[src/rtl/mm_pkg.sv]
// Shared types and helpers for the 2x2 matrix-multiply scheduler:
// element width, FSM state encoding, and packed-word <-> matrix conversion.
package mm_pkg;

    localparam int ELEM_W = 8;
    localparam int MAT_W  = 4 * ELEM_W;
    // Two products plus their sum fit in 2*ELEM_W+1 bits without loss.
    localparam int ACC_W  = 2 * ELEM_W + 1;

    typedef enum logic [1:0] {
        IDLE = 2'd0,
        COL0 = 2'd1,
        COL1 = 2'd2,
        HOLD = 2'd3
    } state_t;

    typedef logic [ELEM_W-1:0] elem_t;

    // Field order matches the packed word: m00 sits in the MSBs.
    typedef struct packed {
        elem_t m00;
        elem_t m01;
        elem_t m10;
        elem_t m11;
    } mat_t;

    function automatic mat_t unpack_mat(input logic [MAT_W-1:0] w);
        mat_t m;
        m.m00 = w[MAT_W-1          -: ELEM_W];
        m.m01 = w[MAT_W-1-ELEM_W   -: ELEM_W];
        m.m10 = w[MAT_W-1-2*ELEM_W -: ELEM_W];
        m.m11 = w[MAT_W-1-3*ELEM_W -: ELEM_W];
        return m;
    endfunction

    function automatic logic [MAT_W-1:0] pack_mat(input mat_t m);
        return {m.m00, m.m01, m.m10, m.m11};
    endfunction

endpackage

[src/rtl/mm2x2_scheduler_if.sv]
// Bundle of the two requester channels, the result channel and busy.
// slave = scheduler side, master = producers/consumer side.
interface mm2x2_scheduler_if;
    import mm_pkg::*;

    logic             req0_valid;
    logic [MAT_W-1:0] req0_a;
    logic [MAT_W-1:0] req0_b;
    logic             req0_ready;

    logic             req1_valid;
    logic [MAT_W-1:0] req1_a;
    logic [MAT_W-1:0] req1_b;
    logic             req1_ready;

    logic             res_valid;
    logic             res_ready;
    logic [MAT_W-1:0] res_data;
    logic             res_id;

    logic             busy;

    modport slave (
        input  req0_valid, req0_a, req0_b,
        output req0_ready,
        input  req1_valid, req1_a, req1_b,
        output req1_ready,
        output res_valid, res_data, res_id,
        input  res_ready,
        output busy
    );

    modport master (
        output req0_valid, req0_a, req0_b,
        input  req0_ready,
        output req1_valid, req1_a, req1_b,
        input  req1_ready,
        input  res_valid, res_data, res_id,
        output res_ready,
        input  busy
    );

endinterface

[src/rtl/mm2x2_col_mac.sv]
// One column of a 2x2 product: given A and a column of B, returns the two
// result elements of that column, truncated to ELEM_W. Purely combinational.
module mm2x2_col_mac
    import mm_pkg::*;
(
    input  mat_t  a,
    input  elem_t b_top,
    input  elem_t b_bot,
    output elem_t c_top,
    output elem_t c_bot
);

    logic [ACC_W-1:0] sum_top;
    logic [ACC_W-1:0] sum_bot;

    // Row-by-column dot products at full width, then keep the low element bits.
    always_comb begin
        sum_top = ACC_W'(a.m00) * ACC_W'(b_top) + ACC_W'(a.m01) * ACC_W'(b_bot);
        sum_bot = ACC_W'(a.m10) * ACC_W'(b_top) + ACC_W'(a.m11) * ACC_W'(b_bot);
    end

    assign c_top = sum_top[ELEM_W-1:0];
    assign c_bot = sum_bot[ELEM_W-1:0];

endmodule

[src/rtl/mm2x2_scheduler.sv]
// Round-robin scheduler sharing one 2x2 multiply datapath between two
// requesters. Captures an operand pair, computes column 0 then column 1,
// and holds the packed product until the consumer takes it.
module mm2x2_scheduler
    import mm_pkg::*;
(
    input  logic          clk,
    input  logic          rst,
    mm2x2_scheduler_if.slave bus
);

    state_t state_q, state_d;
    mat_t   a_q,     a_d;
    mat_t   b_q,     b_d;
    mat_t   res_q,   res_d;
    logic   id_q,    id_d;
    // Id of the requester served last; the other one wins a tie.
    logic   last_id_q, last_id_d;

    logic   gnt0;
    logic   gnt1;
    elem_t  b_top;
    elem_t  b_bot;
    elem_t  c_top;
    elem_t  c_bot;

    // Round-robin grant: a lone requester wins, a tie goes to the one not served last.
    always_comb begin
        gnt0 = bus.req0_valid && (!bus.req1_valid || last_id_q);
        gnt1 = bus.req1_valid && (!bus.req0_valid || !last_id_q);
    end

    // Feed the shared column MAC with B column 0 in COL0 and column 1 in COL1.
    always_comb begin
        b_top = b_q.m00;
        b_bot = b_q.m10;
        if (state_q == COL1) begin
            b_top = b_q.m01;
            b_bot = b_q.m11;
        end
    end

    mm2x2_col_mac u_col_mac (
        .a     (a_q),
        .b_top (b_top),
        .b_bot (b_bot),
        .c_top (c_top),
        .c_bot (c_bot)
    );

    // FSM next-state, capture and result-register updates, ready outputs.
    always_comb begin
        state_d        = state_q;
        a_d            = a_q;
        b_d            = b_q;
        res_d          = res_q;
        id_d           = id_q;
        last_id_d      = last_id_q;
        bus.req0_ready = 1'b0;
        bus.req1_ready = 1'b0;
        case (state_q)
            IDLE: begin
                bus.req0_ready = gnt0;
                bus.req1_ready = gnt1;
                if (gnt0 || gnt1) begin
                    a_d     = unpack_mat(gnt1 ? bus.req1_a : bus.req0_a);
                    b_d     = unpack_mat(gnt1 ? bus.req1_b : bus.req0_b);
                    id_d    = gnt1;
                    state_d = COL0;
                end
            end
            COL0: begin
                res_d.m00 = c_top;
                res_d.m10 = c_bot;
                state_d   = COL1;
            end
            COL1: begin
                res_d.m01 = c_top;
                res_d.m11 = c_bot;
                state_d   = HOLD;
            end
            HOLD: begin
                if (bus.res_ready) begin
                    last_id_d = id_q;
                    state_d   = IDLE;
                end
            end
            default: begin
                // Unreachable encoding: recover to IDLE with a clean result.
                res_d   = '0;
                id_d    = 1'b0;
                state_d = IDLE;
            end
        endcase
    end

    // State and datapath registers; reset aborts any operation in flight.
    always_ff @(posedge clk or posedge rst) begin
        if (rst) begin
            state_q   <= IDLE;
            a_q       <= '0;
            b_q       <= '0;
            res_q     <= '0;
            id_q      <= 1'b0;
            last_id_q <= 1'b1;  // "last served = 1" gives requester 0 first priority
        end else begin
            state_q   <= state_d;
            a_q       <= a_d;
            b_q       <= b_d;
            res_q     <= res_d;
            id_q      <= id_d;
            last_id_q <= last_id_d;
        end
    end

    assign bus.res_valid = (state_q == HOLD);
    assign bus.res_data  = pack_mat(res_q);
    assign bus.res_id    = id_q;
    assign bus.busy      = (state_q != IDLE);

endmodule
[src/flat_wrapper.sv]
// flat-port wrapper written by rule: the top's interface ports become plain ports
module mm2x2_scheduler_flat import mm_pkg::*;
  (clk, rst, bus_req0_valid, bus_req0_a, bus_req0_b, bus_req0_ready, bus_req1_valid, bus_req1_a, bus_req1_b, bus_req1_ready, bus_res_valid, bus_res_data, bus_res_id, bus_res_ready, bus_busy);
  mm2x2_scheduler_if bus_i ();
  input  logic clk;
  input  logic rst;
  input wire logic [$bits(bus_i.req0_valid)-1:0] bus_req0_valid;
  input wire logic [$bits(bus_i.req0_a)-1:0] bus_req0_a;
  input wire logic [$bits(bus_i.req0_b)-1:0] bus_req0_b;
  output wire logic [$bits(bus_i.req0_ready)-1:0] bus_req0_ready;
  input wire logic [$bits(bus_i.req1_valid)-1:0] bus_req1_valid;
  input wire logic [$bits(bus_i.req1_a)-1:0] bus_req1_a;
  input wire logic [$bits(bus_i.req1_b)-1:0] bus_req1_b;
  output wire logic [$bits(bus_i.req1_ready)-1:0] bus_req1_ready;
  output wire logic [$bits(bus_i.res_valid)-1:0] bus_res_valid;
  output wire logic [$bits(bus_i.res_data)-1:0] bus_res_data;
  output wire logic [$bits(bus_i.res_id)-1:0] bus_res_id;
  input wire logic [$bits(bus_i.res_ready)-1:0] bus_res_ready;
  output wire logic [$bits(bus_i.busy)-1:0] bus_busy;
  assign bus_i.req0_valid = bus_req0_valid;
  assign bus_i.req0_a = bus_req0_a;
  assign bus_i.req0_b = bus_req0_b;
  assign bus_req0_ready = bus_i.req0_ready;
  assign bus_i.req1_valid = bus_req1_valid;
  assign bus_i.req1_a = bus_req1_a;
  assign bus_i.req1_b = bus_req1_b;
  assign bus_req1_ready = bus_i.req1_ready;
  assign bus_res_valid = bus_i.res_valid;
  assign bus_res_data = bus_i.res_data;
  assign bus_res_id = bus_i.res_id;
  assign bus_i.res_ready = bus_res_ready;
  assign bus_busy = bus_i.busy;
  mm2x2_scheduler u_core (.clk(clk), .rst(rst), .bus(bus_i));
endmodule
[config.mk]
export PLATFORM = asap7
export DESIGN_NAME = mm2x2_scheduler_flat
export DESIGN_NICKNAME = d
export VERILOG_FILES = /design/src/rtl/mm_pkg.sv /design/src/rtl/mm2x2_scheduler_if.sv /design/src/rtl/mm2x2_col_mac.sv /design/src/rtl/mm2x2_scheduler.sv /design/src/flat_wrapper.sv
export SDC_FILE = /design/constraint.sdc
export NUM_CORES = 1
export LEC_CHECK = 0
export ABC_CLOCK_PERIOD_IN_PS = 3000
export BUFFER_PORTS_ARGS = -buffer_cell BUFx2_ASAP7_75t_R
export CORE_AREA = 1 1 21.3 21.5
export CORNER = WC
export DETAILED_ROUTE_END_ITERATION = 16
export DIE_AREA = 0 0 22.3 22.5
export GPL_TIMING_DRIVEN = 0
export PLACE_DENSITY_LB_ADDON = 0.2
export SYNTH_ARGS = -nofsm -noshare
export SYNTH_HDL_FRONTEND = slang
export SYNTH_SLANG_ARGS = --single-unit
[constraint.sdc]
# times in ps, capacitances in fF
create_clock -name clk -period 3000 [get_ports clk]
set_clock_uncertainty 15 [all_clocks]
set_input_delay 300 -clock clk [delete_from_list [all_inputs] [get_ports clk]]
set_output_delay 300 -clock clk [all_outputs]
set_load 3 [all_outputs]
==> results of run 1 <==
==> flip-flops by register name (all words and copies together), names as in the netlist <==
signal	count
u_core.state_q	2
u_core.bus.res_data	32
u_core.bus.res_id	1
u_core.b_q	32
u_core.a_q	32
u_core.last_id_q	1
==> kinds of logic (layout without fill, tap and decap cells) <==
group           after synthesis  after routing
xor+xnor                    129            129
flops                       100            100
simple gates                350            350
compound gates              219            219
other cells                   1            100
fa+ha+maj                    68             68
buf+inv                     251            438
==> stage by stage <==
step                std cells  setup WS, ps  instance area (um2)  utilization (%)  hold WS, ps
floorplan                1217          1662                  146                -         64.2
global placement         1536          1535                  163             39.6         69.0
detailed placement       1538          1530                  163             39.8         70.0
CTS                      1554          1514                  165             40.2         69.3
global route             1554          1453                  165             40.2         71.6
finish                   1554          1517                  165             40.2         68.8
==> cell usage in the layout (no fill, tap or decap), types with 2 or more instances in the layout <==
cell type / Yosys / routed
OA211x2: 67 / 67
BUFx2: 65 / 234
AOI21x1: 68 / 68
FAx1: 56 / 56
AO221x1: 2 / 2
XNOR2x1: 10 / 10
XNOR2x2: 90 / 90
AND2x2: 24 / 24
OR4x1: 18 / 18
INVx5: 1 / 4
BUFx3: 4 / 4
AO21x1: 24 / 24
AND4x1: 2 / 2
XOR2x2: 28 / 28
INVx6: 0 / 2
TIEHIx1: 1 / 100
OAI21x1: 4 / 4
DFFASRHQNx1: 100 / 100
MAJx2: 12 / 12
OA21x2: 44 / 44
OAI22x1: 3 / 3
AOI211x1: 5 / 5
INVx1: 174 / 173
BUFx4: 0 / 9
BUFx6f: 4 / 4
OR2x2: 25 / 25
NOR2x1: 70 / 70
NAND2x1: 90 / 90
AND3x1: 22 / 22
AND5x1: 3 / 3
BUFx16f: 0 / 2
OR3x1: 93 / 93
==> metal layers <==
| layer | vias up | routed length, um | global-route usage [%] |
|---|---|---|---|
| M1 | 3926 | - | - |
| M2 | 5998 | 1450 | 20.3 |
| M3 | 569 | 1750 | 17.5 |
| M4 | 87 | 290 | 2.40 |
| M5 | 0 | 79 | 1.58 |
| M6 | 0 | 0 | 0 |
| M7 | - | 0 | 0 |
==> worst max path at each step <==
stage               slack, ps                       to               from  cells after the start
floorplan                1662  u_core.bus.res_data[23]  u_core.state_q[1]                     23
global placement         1535  u_core.bus.res_data[23]  u_core.state_q[1]                     23
detailed placement       1530  u_core.bus.res_data[31]  u_core.state_q[1]                     23
CTS                      1514  u_core.bus.res_data[31]  u_core.state_q[1]                     23
global route             1453  u_core.bus.res_data[23]  u_core.state_q[1]                     23
finish                   1517  u_core.bus.res_data[31]  u_core.state_q[0]                     23
==> critical path, cell delays in order (launching register included) <==
cell and delay (ps):
DFFASRHQNx1 104, BUFx6f 40, BUFx3 41, AND3x1 90, OR2x2 56, BUFx2 53
NOR2x1 36, FAx1 87, XNOR2x2 76, FAx1 82, INVx1 31, FAx1 75
INVx1 29, FAx1 87, INVx1 33, FAx1 133, MAJx2 68, MAJx2 47
XOR2x2 51, XNOR2x2 52, XNOR2x2 46, XNOR2x1 35, XNOR2x1 42, AO21x1 36
==> area by class of cell <==
class | count | area, um2 | share of cell area (%)
well taps | 150 | 4.37 | 2.65
repair buffers | 171 | 13.0 | 7.86
clock inverters | 6 | 0.685 | 0.415
clock buffers | 10 | 1.09 | 0.663
flip-flops and latches | 100 | 37.9 | 23.0
tie cells | 100 | 4.37 | 2.65
plain buffers | 75 | 6.05 | 3.67
inverters | 176 | 7.81 | 4.74
multi-input cells | 766 | 89.7 | 54.4
==> flow_summary.json, run 1 <==
{
  "drt_iter0_drc": 233,
  "first_global_vias": 9764,
  "cts_hold_buf": 0,
  "startpoint_type": "register",
  "core-area_um2": 410,
  "worstReg2RegStart": "u_core.state_q[0]",
  "post-cts-setup-buffers": 0,
  "rows": 75,
  "synthSimpleGateAreaFrac_pct": 22.0,
  "first_pass_iters": 4,
  "hp-class": "register to register",
  "arrival_ps": 1539,
  "post_cts_resized": 0,
  "insertion_delay_ps": 104,
  "syn_to_final_growth_pct": 16.6,
  "slew_headroom_pct": 53.2,
  "antennaDiodeCount": 0,
  "numClockSinks": 100,
  "ys_ff_latch": 100,
  "ys_types": 38,
  "syn_area_per_cell_um2": 0.127,
  "grt_max_degree": 41,
  "setup_tns_ps": 0,
  "synth_compound_area_share_pct": 17.4,
  "synth_fa_ha_area_share_pct": 9.19,
  "synthXorXnorAreaFrac_pct": 14.7,
  "grt_pass1_wl_um": 5400,
  "clock_path_buffers": 2,
  "vias": 10600,
  "clk_pin_slew_worst_paths_ps": 51,
  "die-area_um2": 502,
  "ys_warn_count": 1,
  "cts_tree": "built",
  "die_h_um": 22.5,
  "start_util_pct": 34.5,
  "drive_above_1_share_pct": 39.7,
  "worstHoldStart": "u_core.b_q[23]",
  "yosys-top-cells-area": "DFFASRHQNx1 27%, XNOR2x2 10%, FAx1 8.1%, OR3x1 5.7%, AOI21x1 5.6%",
  "portBuffers": 169,
  "async_flop_share_pct": 100,
  "synth.cell_area_um2": 141,
  "reg2reg_slack_ps": 1517,
  "max_freq_mhz": 674,
  "synth_common_cells": "174 x INVx1, 100 x DFFASRHQNx1, 93 x OR3x1, 90 x NAND2x1, 90 x XNOR2x2",
  "hold_path_end": "u_core.b_q[23]",
  "synth_comb_area_leader": "simple AND/OR/NAND/NOR gates",
  "fp.dieW_um": 22.3,
  "hold_viol_final": 0,
  "hold_depth": 1,
  "status": "finished, final reports clean",
  "htreeDepth": 3,
  "worst_pin_slew_ps": 150,
  "slew_violations": 0,
  "cts_root_buf": "BUFx4",
  "drc": 0,
  "ys_seq_area_share_pct": 26.8,
  "gp_congestion": 0.588,
  "drv_cap": 0,
  "cts_buffers": 9,
  "nNetsFinal": 1588,
  "synthCells": 1118,
  "wire_per_inst_um": 2.30,
  "post-dp-hpwl_um": 2990,
  "cp.required_ps": 3057,
  "viasPerCell": 6.81,
  "fillerInstances": 2198,
  "synth_top_area_share_pct": 26.8,
  "ys.flop_type": "DFFASRHQNx1",
  "ios": 170,
  "yosysMostFrequentCell": "INVx1",
  "finalCritPeriodShare_pct": 49.4,
  "yosysTopAreaCell": "DFFASRHQNx1",
  "worst_setup_path_end_kind": "register",
  "r2r-end": "u_core.bus.res_data[31]",
  "ant_nets": 0,
  "path_max_fanout": 10,
  "gr-total-overflow": 0,
  "rsz0062_at_grt": "no",
  "path_class": "register to register",
  "final-setup-viol-count": 0,
  "rr_worst_depth": 23,
  "period_minus_slack_ps": 1483,
  "grt_usage_pct": 8.59,
  "drt_wl_total_um": 3570
}
Power of run 1 is not shown: default switching activity piles up to over one toggle a cycle in this logic, so the estimate is an artifact.
==> run 2, diff against run 1 <==
--- a/config.mk
+++ b/config.mk
@@ -5,7 +5,7 @@
 export SDC_FILE = /design/constraint.sdc
 export NUM_CORES = 1
 export LEC_CHECK = 0
-export ABC_CLOCK_PERIOD_IN_PS = 3000
+export ABC_CLOCK_PERIOD_IN_PS = 1460
 export BUFFER_PORTS_ARGS = -buffer_cell BUFx2_ASAP7_75t_R
 export CORE_AREA = 1 1 21.3 21.5
 export CORNER = WC
==> constraint.sdc (replaced) <==
# times in ps, capacitances in fF
create_clock -name clk -period 1460 [get_ports clk]
set_clock_uncertainty 15 [all_clocks]
set_input_delay 146 -clock clk [delete_from_list [all_inputs] [get_ports clk]]
set_output_delay 146 -clock clk [all_outputs]
set_load 3 [all_outputs]
==> flow_summary.json, run 2 (same netlist as run 1, synthesis figures left out) <==
{
  "grt_usage_pct": 8.59,
  "insertion_delay_ps": 104,
  "gp_congestion": 0.588,
  "cpMaxStageDelayCell": "DFFASRHQNx1",
  "cts_root_buf": "BUFx4",
  "hold_ws_ps": 44.2,
  "rows": 75,
  "dpl_cell_area_um2": 163,
  "gr-total-overflow": 0,
  "first_pass_iters": 3,
  "cts_tree": "built",
  "viasPerCell": 6.77,
  "period_minus_slack_ps": 1413,
  "fp.dieW_um": 22.3,
  "finalCritPeriodShare_pct": 96.8,
  "startpoint_type": "register",
  "status": "finished, final reports clean",
  "cp.required_ps": 1517,
  "final_cell_mix": "240 x BUFx2, 173 x INVx1, 100 x DFFASRHQNx1, 100 x TIEHIx1, 93 x OR3x1",
  "die_h_um": 22.5,
  "grt_max_degree": 41,
  "fillerInstances": 2196,
  "cts_hold_buf": 0,
  "grt_pass1_wl_um": 5400,
  "die-area_um2": 502,
  "clk_pin_slew_worst_paths_ps": 48,
  "hold_viol_final": 0,
  "worst_setup_path_end_kind": "register",
  "path_class": "register to register",
  "worstReg2RegStart": "u_core.state_q[1]",
  "slew_headroom_pct": 56.2,
  "hp-class": "input port to async pin",
  "critical_path_buf_inv_count": 8,
  "numClockSinks": 100,
  "ant_nets": 0,
  "worst_pin_slew_ps": 140,
  "final_common_cell": "BUFx2",
  "vias": 10600,
  "drv_cap": 0,
  "nNetsFinal": 1597,
  "reg2reg_slack_ps": 47,
  "core-area_um2": 410,
  "r2r-end": "u_core.bus.res_data[31]",
  "wire_per_inst_um": 2.29,
  "drc": 0,
  "drt_wl_total_um": 3580,
  "path_max_fanout": 10,
  "drive_above_1_share_pct": 40.2,
  "critPathMaxStageDelay_ps": 124,
  "post-dp-hpwl_um": 2990,
  "cpMostUsedCell": "FAx1",
  "htreeDepth": 3,
  "start_util_pct": 34.5,
  "slew_violations": 0,
  "rr_worst_depth": 25,
  "antennaDiodeCount": 0,
  "final-setup-viol-count": 0,
  "design_area_um2": 166,
  "cp_top_family": "adder cells",
  "max_freq_mhz": 708,
  "drt_iter0_drc": 264,
  "cts_buffers": 9,
  "arrival_ps": 1470,
  "portBuffers": 169,
  "clock_path_buffers": 2,
  "syn_to_final_growth_pct": 17.1,
  "first_global_vias": 9769,
  "ios": 170
}
## run 2: through the flow
step                      TNS [ps]  setup WS (ps)  std cells  util [%]
after floorplan                  0            122       1217         -
after global placement       -9.42          -4.81       1536      39.6
after detailed placement     -20.5          -10.4       1538      39.8
after CTS                        0           13.3       1555      40.3
after global routing         -1.12         -0.971       1563      40.4
final                            0           46.9       1563      40.4
## run 2: area by class of cell
cell class                 count  area, um2  share of cell area, %
clock inverter                 6      0.685                  0.414
tap                          150       4.37                   2.64
timing repair buffer         180       13.6                   8.24
sequential                   100       37.9                   22.9
clock buffer                  10       1.09                  0.660
multi-input combinational    766       89.8                   54.2
tie                          100       4.37                   2.64
buffer                        75       6.07                   3.66
inverter                     176       7.81                   4.72
## run 2: routing by layer
metal	part of all wire, %	routed length (um)	global-route usage (%)
M6	0	0	0
M7	0	0	0
M2	41	1450	20.3
M4	7.9	282	2.40
M5	2.2	78	1.58
M3	49	1770	17.5
## run 2: worst max path at each step
stage	slack, ps	from	depth (start not counted)	end
floorplan	122	u_core.state_q[1]	23	u_core.bus.res_data[31]
global placement	-5	u_core.state_q[1]	23	u_core.bus.res_data[23]
detailed placement	-10	u_core.state_q[1]	23	u_core.bus.res_data[31]
CTS	13	u_core.state_q[1]	24	u_core.bus.res_data[31]
global route	-1	u_core.state_q[1]	23	u_core.bus.res_data[7]
finish	47	u_core.state_q[1]	25	u_core.bus.res_data[31]
## run 2: repair_timing
item                       CTS  global route
resized for setup            0             3
setup buffers                1             8
pin swaps                    1             9
cloned                       0             0
setup endpoints to repair    2             4
## run 2: worst reg2reg max path, stage delays in order, from the launching register on
cell         delay, ps
DFFASRHQNx1        124
INVx2               26
BUFx6f              34
AND3x1              63
OR2x2               46
BUFx2               44
BUFx2               72
NOR2x1              40
FAx1                39
INVx1               29
FAx1                95
BUFx3               40
XNOR2x1             36
FAx1                83
INVx1               28
FAx1                73
INVx1               29
FAx1                98
MAJx2               59
MAJx2               47
XOR2x2              52
XNOR2x2             52
XNOR2x2             46
XNOR2x1             35
XNOR2x1             42
AO21x1              36
Power of run 2 is left out for the same reason.
==> run 3, diff against run 2 <==
--- a/config.mk
+++ b/config.mk
@@ -5,12 +5,13 @@
 export SDC_FILE = /design/constraint.sdc
 export NUM_CORES = 1
 export LEC_CHECK = 0
-export ABC_CLOCK_PERIOD_IN_PS = 1460
+export ABC_CLOCK_PERIOD_IN_PS = 1580
 export BUFFER_PORTS_ARGS = -buffer_cell BUFx2_ASAP7_75t_R
-export CORE_AREA = 1 1 21.3 21.5
+export CORE_AREA = 1 1 24.4 18.8
 export CORNER = WC
+export CTS_BUF_LIST = BUFx4_ASAP7_75t_R BUFx8_ASAP7_75t_R
 export DETAILED_ROUTE_END_ITERATION = 16
-export DIE_AREA = 0 0 22.3 22.5
+export DIE_AREA = 0 0 25.4 19.8
 export GPL_TIMING_DRIVEN = 0
 export PLACE_DENSITY_LB_ADDON = 0.2
 export SYNTH_ARGS = -nofsm -noshare
==> constraint.sdc (replaced) <==
# times in ps, capacitances in fF
create_clock -name clk -period 1580 [get_ports clk]
set_clock_uncertainty 15 [all_clocks]
set_input_delay 158 -clock clk [delete_from_list [all_inputs] [get_ports clk]]
set_output_delay 158 -clock clk [all_outputs]
set_load 3 [all_outputs]
==> flow_summary.json, run 3 (same netlist as run 1, synthesis figures left out) <==
{
  "cts_buffers": 9,
  "ant_nets": 0,
  "die-area_um2": 503,
  "viasPerCell": 6.90,
  "post_cts_resized": 0,
  "nNetsFinal": 1588,
  "cts_hold_buf": 0,
  "finalCritPeriodShare_pct": 93.7,
  "slew_headroom_pct": 53.6,
  "drv_cap": 0,
  "worstPathCellList": "INVx2 > BUFx2 > AND3x1 > OR2x6 > BUFx4f > NOR2x1 > FAx1 > XNOR2x2 > FAx1 > INVx1 > FAx1 > INVx1 > FAx1 > INVx1 > FAx1 > MAJx2 > MAJx2 > XOR2x2 > XNOR2x2 > XNOR2x2 > XNOR2x1 > XNOR2x1 > AO21x1",
  "fillerInstances": 2182,
  "grt_usage_pct": 8.76,
  "cpMaxStageDelayCell": "FAx1",
  "grt_max_degree": 40,
  "cp.required_ps": 1622,
  "antennaDiodeCount": 0,
  "path_max_fanout": 10,
  "grt_pass1_wl_um": 5410,
  "drive_above_1_share_pct": 39.7,
  "hold_depth": 1,
  "slew_violations": 0,
  "final-setup-viol-count": 0,
  "vias": 10600,
  "insertion_delay_ps": 89,
  "drt_iter0_drc": 242,
  "rows": 65,
  "clk_pin_slew_worst_paths_ps": 35,
  "ios": 170,
  "final_common_cell": "BUFx2",
  "startpoint_type": "register",
  "rr_worst_depth": 23,
  "status": "finished, final reports clean",
  "post-dp-hpwl_um": 3000,
  "path_class": "register to register",
  "critPathMaxStageDelay_ps": 134,
  "fp.dieW_um": 25.4,
  "setup_tns_ps": 0,
  "max_freq_mhz": 676,
  "first_global_vias": 9910,
  "cts_root_buf": "BUFx8",
  "arrival_ps": 1521,
  "first_pass_iters": 4,
  "start_util_pct": 34.6,
  "post-cts-setup-buffers": 0,
  "syn_to_final_growth_pct": 17.1,
  "period_minus_slack_ps": 1480,
  "worst_pin_slew_ps": 148,
  "portBuffers": 169,
  "htreeDepth": 3,
  "rsz0062_at_grt": "no",
  "drc": 0,
  "die_h_um": 19.8,
  "cts_tree": "built",
  "wire_per_inst_um": 2.33,
  "hp-class": "register to register",
  "numClockSinks": 100,
  "gr-total-overflow": 0,
  "cpMostUsedCell": "FAx1",
  "worst_setup_path_end_kind": "register",
  "drt_wl_total_um": 3570,
  "gp_congestion": 0.586,
  "final_cell_mix": "234 x BUFx2, 173 x INVx1, 100 x DFFASRHQNx1, 100 x TIEHIx1, 93 x OR3x1",
  "core-area_um2": 409,
  "hold_viol_final": 0,
  "clock_path_buffers": 2
}
run 3: cell count changes in the layout (fill, tap and decap cells not counted), moves of 2 or more:
| cell | delta |
|---|---|
| BUFx3 | -3 |
| BUFx2 | -6 |
| INVx5 | -2 |
| AND3x1 | +2 |
| BUFx4 | -9 |
| AND3x2 | -2 |
| BUFx8 | +8 |
run 3: final cells by class:
| cell class | instances | area [um2] | area share (%) |
|---|---|---|---|
| timing repair buffer | 171 | 13.0 | 7.82 |
| multi-input combinational | 766 | 89.7 | 54.2 |
| sequential | 100 | 37.9 | 22.9 |
| clock buffer | 9 | 1.57 | 0.951 |
| inverter | 176 | 7.81 | 4.72 |
| clock inverter | 7 | 1.46 | 0.880 |
| tie | 100 | 4.37 | 2.64 |
| buffer | 75 | 6.05 | 3.65 |
| tap | 130 | 3.79 | 2.29 |
run 3: per-stage QoR:
step | std cells | setup slack [ps] | hold slack [ps] | utilization [%] | cell area, um2
2_1_floorplan | 1217 | 242 | 64.2 | - | 146
3_3_place_gp | 1516 | 116 | 68.5 | 39.6 | 162
3_5_place_dp | 1518 | 108 | 69.4 | 39.7 | 163
4_1_cts | 1534 | 98.7 | 69.2 | 40.5 | 166
5_1_grt | 1534 | 45.0 | 72.2 | 40.5 | 166
6_report | 1534 | 100 | 69.0 | 40.5 | 166
run 3: metal layers:
layer / track usage, % / part of all wire [%] / wire [um] / vias to the layer above
M5: 2.31 / 4.1 / 147 / 2
M4: 3.36 / 8.8 / 313 / 141
M6: 0 / 0.028 / 1 / 0
M3: 16.2 / 45 / 1620 / 561
M2: 21.2 / 42 / 1490 / 5953
M7: 0 / 0 / 0 / -
M1: - / - / - / 3921
run 3: final timing paths:
path,slack [ps],start,endpoint
max in group asynchronous,1352,rst,u_core.bus.res_data[10]
min in group asynchronous,74,rst,u_core.a_q[29]
worst min register to register,69,u_core.b_q[23],u_core.b_q[23]
worst max register to register,100,u_core.state_q[1],u_core.bus.res_data[31]
worst max-delay path,100,u_core.state_q[1],u_core.bus.res_data[31]
worst min-delay path,69,u_core.b_q[23],u_core.b_q[23]
run 3: critical path: cells and delay by family (launching register included):
family          cells  cell delay [ps]
xor+xnor            6              302
simple gates        3              165
buf+inv             6              218
compound gates      1               36
fa+ha+maj           7              589
flops               1              115
Power of run 3 is left out for the same reason.
